==> src/rtl/ch0re_execute_if.sv <==
// rtl/ch0re_execute_if.sv - shared ALU types and the execute/ALU interface
package ch0re_pkg;

  typedef enum logic [3:0] {
    ALU_ADD, ALU_SUB, ALU_AND, ALU_OR, ALU_XOR, ALU_SLL, ALU_SRL, ALU_SRA,
    ALU_SLT, ALU_SLTU, ALU_EQ, ALU_NE, ALU_LT, ALU_LTU, ALU_GE, ALU_GEU
  } alu_op_e;

  // DT_WORD asks the ALU to sign-extend its result from bit 31
  typedef enum logic {
    DT_DWORD = 1'b0,
    DT_WORD  = 1'b1
  } data_type_e;

endpackage

// o_flag_zero reports i_s1 == i_s2; o_flag_less reports i_s1 < i_s2,
// unsigned for the *U comparisons and signed otherwise.
interface ch0re_alu_intf;
  import ch0re_pkg::*;

  alu_op_e     i_op;
  data_type_e  i_i64;
  logic [63:0] i_s1;
  logic [63:0] i_s2;
  logic [63:0] o_res;
  logic        o_flag_zero;
  logic        o_flag_less;

  modport master (
    output i_op, i_i64, i_s1, i_s2,
    input  o_res, o_flag_zero, o_flag_less
  );

  modport slave (
    input  i_op, i_i64, i_s1, i_s2,
    output o_res, o_flag_zero, o_flag_less
  );
endinterface

==> src/rtl/ch0re_execute.sv <==
// rtl/ch0re_execute.sv - ch0re execute stage: ALU operand select, branch resolve, EX/MEM register
module ch0re_execute
  import ch0re_pkg::*;
(
  input  logic        i_clk,
  input  logic        i_rst,
  input  logic        i_valid,
  output logic        o_ready,
  input  logic [63:0] i_pc,
  input  alu_op_e     i_alu_op,
  input  data_type_e  i_i64,
  input  logic [63:0] i_rs1_data,
  input  logic [63:0] i_rs2_data,
  input  logic [63:0] i_imm,
  input  logic        i_use_imm,
  input  logic        i_use_pc,
  input  logic        i_is_branch,
  input  logic        i_is_jump,
  input  logic [4:0]  i_rd,
  input  logic        i_wb_en,
  input  logic        i_flush,
  ch0re_alu_intf.master alu,
  output logic        o_valid,
  input  logic        i_ready,
  output logic [63:0] o_res,
  output logic [4:0]  o_rd,
  output logic        o_wb_en,
  output logic        o_redirect,
  output logic [63:0] o_redirect_pc
);

  logic        accept;
  logic        dequeue;
  logic        cond;
  logic        taken;
  logic [63:0] branch_target;
  logic [63:0] link_addr;
  logic [63:0] target;
  logic [63:0] result;
  logic        wb_next;

  // Stage is free when empty or when MEM drains the current entry this cycle
  assign o_ready = !o_valid || i_ready;

  // The instruction right behind a taken transfer is wrong-path and is dropped
  assign accept  = i_valid && o_ready && !i_flush && !o_redirect;
  assign dequeue = o_valid && i_ready;

  // Dedicated adders keep the branch target and link address off the ALU
  assign branch_target = i_pc + i_imm;
  assign link_addr     = i_pc + 64'd4;

  // ALU operand and opcode selection; branches compare rs1/rs2, jumps add
  always_comb begin
    alu.i_op  = i_alu_op;
    alu.i_i64 = i_i64;
    alu.i_s1  = i_use_pc ? i_pc : i_rs1_data;
    alu.i_s2  = i_use_imm ? i_imm : i_rs2_data;
    if (i_is_branch) begin
      alu.i_i64 = DT_DWORD;
      alu.i_s1  = i_rs1_data;
      alu.i_s2  = i_rs2_data;
    end else if (i_is_jump) begin
      alu.i_op  = ALU_ADD;
      alu.i_i64 = DT_DWORD;
    end
  end

  // Resolve control transfer, target, result and writeback enable
  always_comb begin
    cond = 1'b0;
    case (i_alu_op)
      ALU_EQ:          cond = alu.o_flag_zero;
      ALU_NE:          cond = !alu.o_flag_zero;
      ALU_LT, ALU_LTU: cond = alu.o_flag_less;
      ALU_GE, ALU_GEU: cond = !alu.o_flag_less;
      default:         cond = 1'b0;
    endcase
    taken   = i_is_jump || (i_is_branch && cond);
    target  = i_is_jump ? (alu.o_res & ~64'h1) : branch_target;
    result  = i_is_jump ? link_addr : alu.o_res;
    wb_next = i_is_branch ? 1'b0 : i_wb_en;
  end

  // EX/MEM register and one-cycle redirect pulse; flush beats hold, accept and redirect
  always_ff @(posedge i_clk or posedge i_rst) begin
    if (i_rst) begin
      o_valid       <= 1'b0;
      o_res         <= 64'd0;
      o_rd          <= 5'd0;
      o_wb_en       <= 1'b0;
      o_redirect    <= 1'b0;
      o_redirect_pc <= 64'd0;
    end else if (i_flush) begin
      o_valid    <= 1'b0;
      o_redirect <= 1'b0;
    end else if (accept) begin
      o_valid    <= 1'b1;
      o_res      <= result;
      o_rd       <= i_rd;
      o_wb_en    <= wb_next;
      o_redirect <= taken;
      if (taken) begin
        o_redirect_pc <= target;
      end
    end else begin
      if (dequeue) begin
        o_valid <= 1'b0;
      end
      o_redirect <= 1'b0;
    end
  end

endmodule

==> src/flat_wrapper.sv <==
// flat-port wrapper written by rule: the top's interface ports become plain ports
module ch0re_execute_flat import ch0re_pkg::*;
  (i_clk, i_rst, i_valid, o_ready, i_pc, i_alu_op, i_i64, i_rs1_data, i_rs2_data, i_imm, i_use_imm, i_use_pc, i_is_branch, i_is_jump, i_rd, i_wb_en, i_flush, o_valid, i_ready, o_res, o_rd, o_wb_en, o_redirect, o_redirect_pc, alu_i_op, alu_i_i64, alu_i_s1, alu_i_s2, alu_o_res, alu_o_flag_zero, alu_o_flag_less);
  ch0re_alu_intf alu_i ();
  input  logic i_clk;
  input  logic i_rst;
  input  logic i_valid;
  output logic o_ready;
  input  logic [63:0] i_pc;
  input  alu_op_e i_alu_op;
  input  data_type_e i_i64;
  input  logic [63:0] i_rs1_data;
  input  logic [63:0] i_rs2_data;
  input  logic [63:0] i_imm;
  input  logic i_use_imm;
  input  logic i_use_pc;
  input  logic i_is_branch;
  input  logic i_is_jump;
  input  logic [4:0] i_rd;
  input  logic i_wb_en;
  input  logic i_flush;
  output logic o_valid;
  input  logic i_ready;
  output logic [63:0] o_res;
  output logic [4:0] o_rd;
  output logic o_wb_en;
  output logic o_redirect;
  output logic [63:0] o_redirect_pc;
  output wire logic [$bits(alu_i.i_op)-1:0] alu_i_op;
  output wire logic [$bits(alu_i.i_i64)-1:0] alu_i_i64;
  output wire logic [$bits(alu_i.i_s1)-1:0] alu_i_s1;
  output wire logic [$bits(alu_i.i_s2)-1:0] alu_i_s2;
  input wire logic [$bits(alu_i.o_res)-1:0] alu_o_res;
  input wire logic [$bits(alu_i.o_flag_zero)-1:0] alu_o_flag_zero;
  input wire logic [$bits(alu_i.o_flag_less)-1:0] alu_o_flag_less;
  assign alu_i_op = alu_i.i_op;
  assign alu_i_i64 = alu_i.i_i64;
  assign alu_i_s1 = alu_i.i_s1;
  assign alu_i_s2 = alu_i.i_s2;
  assign alu_i.o_res = alu_o_res;
  assign alu_i.o_flag_zero = alu_o_flag_zero;
  assign alu_i.o_flag_less = alu_o_flag_less;
  ch0re_execute u_core (.i_clk(i_clk), .i_rst(i_rst), .i_valid(i_valid), .o_ready(o_ready), .i_pc(i_pc), .i_alu_op(i_alu_op), .i_i64(i_i64), .i_rs1_data(i_rs1_data), .i_rs2_data(i_rs2_data), .i_imm(i_imm), .i_use_imm(i_use_imm), .i_use_pc(i_use_pc), .i_is_branch(i_is_branch), .i_is_jump(i_is_jump), .i_rd(i_rd), .i_wb_en(i_wb_en), .i_flush(i_flush), .alu(alu_i), .o_valid(o_valid), .i_ready(i_ready), .o_res(o_res), .o_rd(o_rd), .o_wb_en(o_wb_en), .o_redirect(o_redirect), .o_redirect_pc(o_redirect_pc));
endmodule
==> config.mk <==
export PLATFORM = asap7
export DESIGN_NAME = ch0re_execute_flat
export DESIGN_NICKNAME = d
export VERILOG_FILES = /design/src/rtl/ch0re_execute_if.sv /design/src/rtl/ch0re_execute.sv /design/src/flat_wrapper.sv
export SDC_FILE = /design/constraint.sdc
export NUM_CORES = 1
export LEC_CHECK = 0
export BUFFER_PORTS_ARGS = -buffer_cell BUFx2_ASAP7_75t_R
export CORE_MARGIN = 1.2
export CORE_UTILIZATION = 41
export CORNER = TC
export CTS_CLUSTER_DIAMETER = 25
export DETAILED_ROUTE_END_ITERATION = 6
export HOLD_SLACK_MARGIN = 3.0
export PLACE_DENSITY = 0.72
export SYNTH_ARGS = -nofsm -noshare
export SYNTH_HDL_FRONTEND = slang
export SYNTH_SLANG_ARGS = --single-unit
==> constraint.sdc <==
# times in ps, capacitances in fF
create_clock -name i_clk -period 1215 [get_ports i_clk]
set_clock_uncertainty 15 [all_clocks]
set_input_delay 182.25 -clock i_clk [delete_from_list [all_inputs] [get_ports i_clk]]
set_output_delay 182.25 -clock i_clk [all_outputs]
set_load 2 [all_outputs]
==> results of run 1 <==
==> final cells by class <==
| class | count | area (um2) |
|---|---|---|
| Sequential cell | 136 | 51.55 |
| Inverter | 184 | 8.165 |
| Fill cell | 2911 | 273.1 |
| Tap cell | 174 | 5.074 |
| Multi-Input combinational cell | 1541 | 162.3 |
| Tie cell | 136 | 5.949 |
| Clock buffer | 21 | 6.124 |
| Timing Repair Buffer | 622 | 45.94 |
| Clock inverter | 11 | 1.225 |
==> per-layer routing <==
metal / share of wire / track usage / wire, um / vias up
M1: - / - / - / 8160
M2: 0.37 / 0.3392 / 3164 / 12154
M3: 0.41 / 0.2471 / 3567 / 2188
M4: 0.16 / 0.06400 / 1360 / 397
M5: 0.059 / 0.05247 / 507 / 6
M6: 0 / 0 / 0 / 4
M7: 0 / 0 / 0 / -
==> worst register-to-register path: cells and delay by family (launching register included) <==
| kind | cells | stage delay, ps |
|---|---|---|
| AOI/OAI and AO/OA | 3 | 150 |
| buffers and inverters | 2 | 188 |
| DFF | 1 | 59 |
| and+or+nand+nor | 2 | 65 |
==> cell usage in the layout, fill, tap and decap left out, types with 12 or more instances in the layout <==
cell type,instances
AOI21x1,45
OA211x2,80
AND2x2,178
OR3x1,36
INVx1,180
BUFx2,610
AND4x1,50
AO221x1,20
AND5x1,12
TIEHIx1,136
XOR2x2,106
AND3x1,218
DFFASRHQNx1,136
OAI21x1,32
AO21x1,370
AOI211x1,12
MAJx2,45
BUFx16f,16
XNOR2x2,59
NAND2x1,71
OA21x2,70
OR2x2,57
==> power groups by stage <==
stage | registers (mW) | logic, mW | clock network (mW)
final | 0.166 | 0.318 | 0.179
after global routing | 0.167 | 0.330 | 0.184
after CTS | 0.166 | 0.316 | 0.179
after detailed placement | 0.168 | 0.316 | 0
after global placement | 0.168 | 0.313 | 0
after floorplan | 0.167 | 0.218 | 0
==> flip-flops by register name (all words and copies together) (netlist names) <==
signal,count
u_core.o_valid,1
u_core.o_redirect_pc,64
u_core.o_res,64
u_core.o_redirect,1
u_core.o_rd,5
u_core.o_wb_en,1
==> how the worst max path moves through the flow <==
stage                       end  startpoint
3_5_place_dp        alu_i_s1[3]    i_use_pc
4_1_cts             alu_i_s1[3]    i_use_pc
6_report            alu_i_s1[2]    i_use_pc
2_1_floorplan  u_core.o_res[63]     i_pc[5]
5_1_grt             alu_i_s1[3]    i_use_pc
3_3_place_gp        alu_i_s1[2]    i_use_pc
==> through the flow <==
stage          cell area [um2]  total power, mW
6_report                 286.3           0.6632
2_1_floorplan            239.8           0.3851
4_1_cts                  285.9           0.6620
3_5_place_dp             278.6           0.4839
3_3_place_gp             278.6           0.4811
5_1_grt                  286.3           0.6820
==> logic make-up after synthesis <==
logic type      count (synthesis)  synth area share
xor+xnor                      167            0.1146
simple gates                  659            0.2573
buf+inv                       344           0.08541
compound gates                669            0.2959
other cells                     1         0.0001870
flops                         136            0.2204
fa+ha+maj                      46           0.02612
==> impl_metrics.toml, run 1 <==
[worst_setup_path]
critPathLaunchType = "input pin"
worstPathMaxFanout = 65
critical_path_buf_inv_count = 3
r2r-end = "u_core.o_redirect_pc[3]"
worst-path-stages = 5
required_ps = 1018
rr_worst_depth = 7
cpMaxStageDelayCell = "NAND2x1"
crit_type = "input pin to primary output"
arrival_ps = 639
path_cells = "BUFx2, NAND2x1, BUFx3, AO21x1, BUFx2"
slowest_delay_ps = 170
cpMostUsedCell = "BUFx2"
endpoint_kind = "primary output"
timing.rr.start = "u_core.o_valid"
regToRegSetupSlack_ps = 716
critPathTopFamily = "buffers and inverters"

[floorplanning]
top_level_ports = 612
placement_rows = 87
dieWidth_um = 26.28
start_util = 0.4181
die_y_um = 26.28
dieArea_um2 = 690.8
core_area_um2 = 559.4

[pwr]
leakage_nw = 219.5
comb_power_share = 0.480
p_switching_mw = 0.2474
clockPowerShare = 0.270
peakVddDrop_mv = 1.081
p_per_area_nw_per_um2 = 2316
sw_frac_of_total = 0.3730
power.internal_mw = 0.4156
p_seq_frac = 0.251

[sta]
timing.setup.tns_ps = 0
setup_violations = 0
worst_slew_pin_slew_ps = 262.2
final_max_slew_viol_count = 0
max_freq_mhz = 1196
whs_ps = 41.82
period_share = 0.6880
worst_slack_ps = 379.1
rsz0062_at_grt = "no"
layout_min_cycle_time_ps = 835.9
finalHoldViolations = 0
maxSlewHeadroom = 0.1806

[placement]
dp.cells = 2792
dpl.hpwl_um = 7080
numPortBuffers = 611
pre_cts_ws_ps = 420.5
place_congestion = 0.6281

[yosys]
synth_area_leader_cell = "DFFASRHQNx1"
syn_area_um2 = 233.9
ys_types = 41
synth.top_cell.area_share = 0.2204
syn_inst = 2022
ys_top_cells_by_count = "AO21x1, AND3x1, INVx1, AND2x2, BUFx2"
yosysMostFrequentCell = "AO21x1"
synthTopCellsByArea = "DFFASRHQNx1, AO21x1, AND3x1"
synth_area_per_cell_um2 = 0.1157
ys_seq_area_frac = 0.2204
synth_ff_type = "DFFASRHQNx1"
yosys_warnings = 1
yosys_register_bits = 136
synth-async-reset-ratio = 1.000

[global_route]
grt_max_degree = 102
grt_pass1_wl_um = 12230
grt_pass1_vias = 20076
grt_use_total = 0.1421
grt_overflow = 0

[min_path]
whs_endpoint = "u_core.o_redirect_pc[0]"
hold_path_depth = 1
hp-start = "u_core.o_redirect_pc[0]"
hold_path.class = "flop to flop"

[finish]
drive_gt1_frac = 0.4776
final_cells = 2825
antenna_cells = 0
area_growth_pct = 22.43
nets = 2981
post-route-util = 0.5119

[clock_network]
hold_buffers = 0
clk_latency_ps = 78
cts.sinks = 136
cts_root_buf = "BUFx8"
clock_path_buffers = 2
clkSlewWorstSetupHoldPaths_ps = 12
post_cts_resized = 0
cts_made_buffers = 17
htree_levels = 4
cts_tree = "done"
cts_setup_buffers = 0

[routing]
drt_iter0_markers = 569
finalWirelength_um = 8601
num_vias = 22909
viasPerCell = 8.109
dr.pass1.iters = 4
wl_per_cell_um = 3.045
ant_nets = 0
drc = 0

[job]
cap_viol_max_count = 0

[status]
status = "completed"
No activity file was read; power rests on OpenSTA's default activity.
==> run 2, diff against run 1 <==
--- a/config.mk
+++ b/config.mk
@@ -12,7 +12,7 @@
 export CTS_CLUSTER_DIAMETER = 25
 export DETAILED_ROUTE_END_ITERATION = 6
 export HOLD_SLACK_MARGIN = 3.0
-export PLACE_DENSITY = 0.72
+export PLACE_DENSITY = 0.74
 export SYNTH_ARGS = -nofsm -noshare
 export SYNTH_HDL_FRONTEND = slang
 export SYNTH_SLANG_ARGS = --single-unit
==> constraint.sdc (replaced) <==
# times in ps, capacitances in fF
create_clock -name i_clk -period 760 [get_ports i_clk]
set_clock_uncertainty 15 [all_clocks]
set_input_delay 114 -clock i_clk [delete_from_list [all_inputs] [get_ports i_clk]]
set_output_delay 114 -clock i_clk [all_outputs]
set_load 2 [all_outputs]
==> run 2 against run 1 <==
Setup slack worse by 160 ps; flip-flop and latch count unchanged; power up 58%; final area down 0.25%; die area unchanged; sequential share of layout area about the same; critical endpoint is now alu_i_s2[58].
==> impl_metrics.toml, run 2 (synthesis results as in run 1) <==
[worst_setup_path]
r2r-end = "u_core.o_redirect_pc[39]"
required_ps = 631
arrival_ps = 412
regToRegSetupSlack_ps = 304
worstPathMaxFanout = 65
endpoint_kind = "primary output"
crit_type = "input pin to primary output"
critPathLaunch = "i_use_imm"
critPathLaunchType = "input pin"
rr_worst_depth = 5
timing.rr.start = "u_core.o_valid"

[sta]
worst_slack_ps = 218.7
period_share = 0.7122
maxSlewHeadroom = 0.1818
finalHoldViolations = 0
worst_slew_pin_slew_ps = 261.8
timing.setup.tns_ps = 0
final_max_slew_viol_count = 0
max_freq_mhz = 1848
layout_min_cycle_time_ps = 541.3
setup_violations = 0
rsz0062_at_grt = "no"
whs_ps = 31.62

[clock_network]
clk_latency_ps = 79
clock_path_buffers = 2
cts_root_buf = "BUFx8"
htree_levels = 4
cts_tree = "done"
cts_setup_buffers = 0
clkSlewWorstSetupHoldPaths_ps = 12
cts_made_buffers = 17
cts.sinks = 136
post_cts_resized = 0
hold_buffers = 0

[pwr]
leakage_nw = 218.4
peakVddDrop_mv = 1.739
p_per_area_nw_per_um2 = 3669
p_total_mw = 1.048

[finish]
final_cells = 2826
post-route-util = 0.5106
area_growth_pct = 22.12
nets = 2982
layout_common_cells = "BUFx2, AO21x1, AND3x1"
finalInstanceArea_um2 = 285.6
drive_gt1_frac = 0.4778
antenna_cells = 0
final_common_cell = "BUFx2"
reg_top3 = "u_core.o_redirect_pc: 64 flops, u_core.o_res: 64 flops, u_core.o_rd: 5 flops"

[routing]
wl_per_cell_um = 3.034
dr.pass1.iters = 4
finalWirelength_um = 8573
viasPerCell = 8.236
drt_iter0_markers = 497
ant_nets = 0
drc = 0
num_vias = 23275

[min_path]
hold_path.class = "input pin to flop"
hold_path_depth = 2
hp-start = "i_flush"
whs_endpoint = "u_core.o_valid"

[global_route]
grt_use_m4 = 0.05481
use_m3 = 0.2476
grt_use_total = 0.1416
grt_overflow = 0
grt-busiest-layer = "M2"
grt_use_m2 = 0.3475
grt_pass1_vias = 20230
grt_pass1_wl_um = 12240
grt_max_degree = 112

[placement]
numPortBuffers = 611
place_congestion = 0.6428
pre_cts_ws_ps = 187.1
dp.cells = 2794
place_area_um2 = 278.8
dpl.hpwl_um = 7053

[floorplanning]
die_y_um = 26.28
dieArea_um2 = 690.8
placement_rows = 87
core_area_um2 = 559.4
start_util = 0.4181
dieWidth_um = 26.28
top_level_ports = 612

[status]
status = "completed"

[job]
cap_viol_max_count = 0
==> run 2: worst max-delay path, stage by stage <==
cell,delay (ps)
BUFx2,78
NAND2x1,35
BUFx3,72
AO21x1,40
BUFx2,22
==> run 2: power breakdown <==
part / switching [mW] / leakage [nW] / internal, mW
sequential: 0.0194 / 24.1 / 0.247
clock: 0.103 / 10.2 / 0.170
combinational: 0.269 / 184 / 0.240
==> run 2: worst max path at each step <==
| stage | to | cells after the start |
|---|---|---|
| 2_1_floorplan | u_core.o_res[63] | 11 |
| 3_3_place_gp | u_core.o_res[62] | 10 |
| 3_5_place_dp | u_core.o_res[62] | 10 |
| 4_1_cts | alu_i_s2[58] | 5 |
| 5_1_grt | alu_i_s2[58] | 5 |
| 6_report | alu_i_s2[58] | 5 |
==> run 2: layout make-up <==
cell class | instances | area (um2)
Multi-Input combinational cell | 1541 | 162.3
Timing Repair Buffer | 623 | 45.74
Clock buffer | 22 | 5.978
Fill cell | 2974 | 273.8
Clock inverter | 10 | 0.8456
Sequential cell | 136 | 51.55
Inverter | 184 | 8.165
Tie cell | 136 | 5.949
Tap cell | 174 | 5.074
==> run 2: per-layer routing <==
metal | up-vias | wire length, um
M7 | - | 0
M6 | 2 | 10
M5 | 8 | 484
M4 | 410 | 1374
M3 | 2338 | 3580
M2 | 12356 | 3123
M1 | 8161 | -
==> run 3, diff against run 2 <==
--- a/config.mk
+++ b/config.mk
@@ -12,7 +12,7 @@
 export CTS_CLUSTER_DIAMETER = 25
 export DETAILED_ROUTE_END_ITERATION = 6
 export HOLD_SLACK_MARGIN = 3.0
-export PLACE_DENSITY = 0.74
+export PLACE_DENSITY = 0.72
 export SYNTH_ARGS = -nofsm -noshare
 export SYNTH_HDL_FRONTEND = slang
 export SYNTH_SLANG_ARGS = --single-unit
==> constraint.sdc (replaced) <==
# times in ps, capacitances in fF
create_clock -name i_clk -period 550 [get_ports i_clk]
set_clock_uncertainty 15 [all_clocks]
set_input_delay 82.5 -clock i_clk [delete_from_list [all_inputs] [get_ports i_clk]]
set_output_delay 82.5 -clock i_clk [all_outputs]
set_load 2 [all_outputs]
==> run 3 against run 2 <==
Sequential power grew 38%; setup slack lost 120 ps; sequential share of layout area shrank 0.078 points; final cell count grew 0.39%; utilization grew 0.22 points; final area grew 0.43%; largest power group unchanged; register-to-register slack lost 150 ps; first-iteration DRC count grew 8.0%; critical path depth grew 5; clock-buffer cell count shrank 4; clock power grew 36%.
==> impl_metrics.toml, run 3 (synthesis results as in run 1) <==
[status]
status = "completed"

[global_route]
grt_pass1_wl_um = 12290
grt_overflow = 0
grt_max_degree = 111
grt_pass1_vias = 20322
grt_use_total = 0.1432

[clock_network]
cts_made_buffers = 17
clkSlewWorstSetupHoldPaths_ps = 13
clock_path_buffers = 2
cts_setup_buffers = 0
post_cts_resized = 0
cts.sinks = 136
cts_tree = "done"
htree_levels = 4
hold_buffers = 1
cts_root_buf = "BUFx8"
clk_latency_ps = 79

[floorplanning]
start_util = 0.4181
top_level_ports = 612
core_area_um2 = 559.4
dieWidth_um = 26.28
dieArea_um2 = 690.8
placement_rows = 87
die_y_um = 26.28

[sta]
maxSlewHeadroom = 0.1220
worst_slack_ps = 99.01
period_share = 0.8200
timing.setup.tns_ps = 0
layout_min_cycle_time_ps = 451.0
setup_violations = 0
rsz0062_at_grt = "no"
finalHoldViolations = 0
whs_ps = 6.825
worst_slew_pin_slew_ps = 281.0
final_max_slew_viol_count = 0
max_freq_mhz = 2217

[pwr]
comb_power_share = 0.489
leakage_nw = 220.6
p_total_mw = 1.444
p_per_area_nw_per_um2 = 5034
power.internal_mw = 0.8964
clockPowerShare = 0.256
p_switching_mw = 0.5473
sw_frac_of_total = 0.3791
peakVddDrop_mv = 2.413
p_seq_frac = 0.255

[routing]
drt_iter0_markers = 537
dr_wl_m3_um = 3568
m4WireLength_um = 1353
num_vias = 23079
viasPerCell = 8.135
finalWirelength_um = 8665
wl_m2_um = 3221
drc = 0
wl_per_cell_um = 3.054
dr.pass1.iters = 4
ant_nets = 0

[worst_setup_path]
worstPathMaxFanout = 8
endpoint_kind = "flop"
arrival_ps = 501
critPathTopFamily = "simple AND/OR/NAND/NOR gates"
crit_type = "input pin to flop"
critical_path_buf_inv_count = 1
critPathLaunchType = "input pin"
cpMaxStageDelayCell = "AND4x2"
required_ps = 600
regToRegSetupSlack_ps = 153
slowest_delay_ps = 57
path_cells = "BUFx2, AND4x2, AND5x2, AND5x1, AND4x2, AND2x2, AND5x1, XOR2x2, OA211x2, AO21x2"

[finish]
reg_top3 = "u_core.o_redirect_pc: 64 flops, u_core.o_res: 64 flops, u_core.o_rd: 5 flops"
post-route-util = 0.5128
layout_common_cells = "BUFx2, AO21x1, AND3x1"
final_common_cell = "BUFx2"
area_growth_pct = 22.65
final_cells = 2837
antenna_cells = 0
finalInstanceArea_um2 = 286.8
nets = 2993
drive_gt1_frac = 0.4799

[placement]
place_congestion = 0.6291
place_area_um2 = 280.1
pre_cts_ws_ps = 28.83
numPortBuffers = 611
dpl.hpwl_um = 7211
dp.cells = 2804

[job]
cap_viol_max_count = 0

[min_path]
hold_path.class = "input pin to asynchronous set/reset pin"
==> run 3: changes by cell type in the layout (fill, tap and decap cells not counted) <==
cell | previous run | this run
BUFx3 | 10 | 14
INVx5 | 0 | 4
BUFx6f | 2 | 7
BUFx2 | 612 | 611
BUFx10 | 0 | 1
INVx4 | 6 | 4
BUFx8 | 4 | 2
INVx3 | 6 | 8
==> run 3: cell type report <==
cell class                 instances  area [um2]
inverter                         184       8.165
clock buffer                      18       5.482
tap                              174       5.074
timing repair buffer             634       47.09
clock inverter                    14       1.225
tie                              136       5.949
fill                            3010       272.5
multi-input combinational       1541       162.3
sequential                       136       51.55
==> run 3: final timing paths <==
path | from | to | depth (start not counted)
setup reg to reg | u_core.o_valid | u_core.o_res[31] | 5
min in group i_clk | i_rd[2] | u_core.o_rd[2] | 2
hold reg to reg | u_core.o_redirect_pc[0] | u_core.o_redirect_pc[0] | 1
hold / removal | i_rst | u_core.o_res[9] | 2
max in group asynchronous | i_rst | u_core.o_redirect_pc[44] | 3
setup / recovery | i_pc[4] | u_core.o_res[62] | 10
==> run 3: worst reg2reg max path, stage by stage (launching register included) <==
cell         delay, ps
DFFASRHQNx1         59
OR2x2               33
AND4x1              32
BUFx3               82
NAND2x1            110
OA21x2              45
==> run 3: power by group through the flow <==
stage          Clock [mW]  Sequential [mW]  Combinational, mW
2_1_floorplan           0            0.369              0.482
3_3_place_gp            0            0.371              0.697
3_5_place_dp            0            0.372              0.702
4_1_cts             0.373            0.367              0.704
5_1_grt             0.383            0.370              0.734
6_report            0.370            0.368              0.706
==> run 3: routing by layer <==
metal | vias up | track usage
M7 | - | 0
M6 | 8 | 0
M1 | 8181 | -
M5 | 12 | 0.05310
M2 | 12300 | 0.3484
M3 | 2173 | 0.2460
M4 | 405 | 0.06064
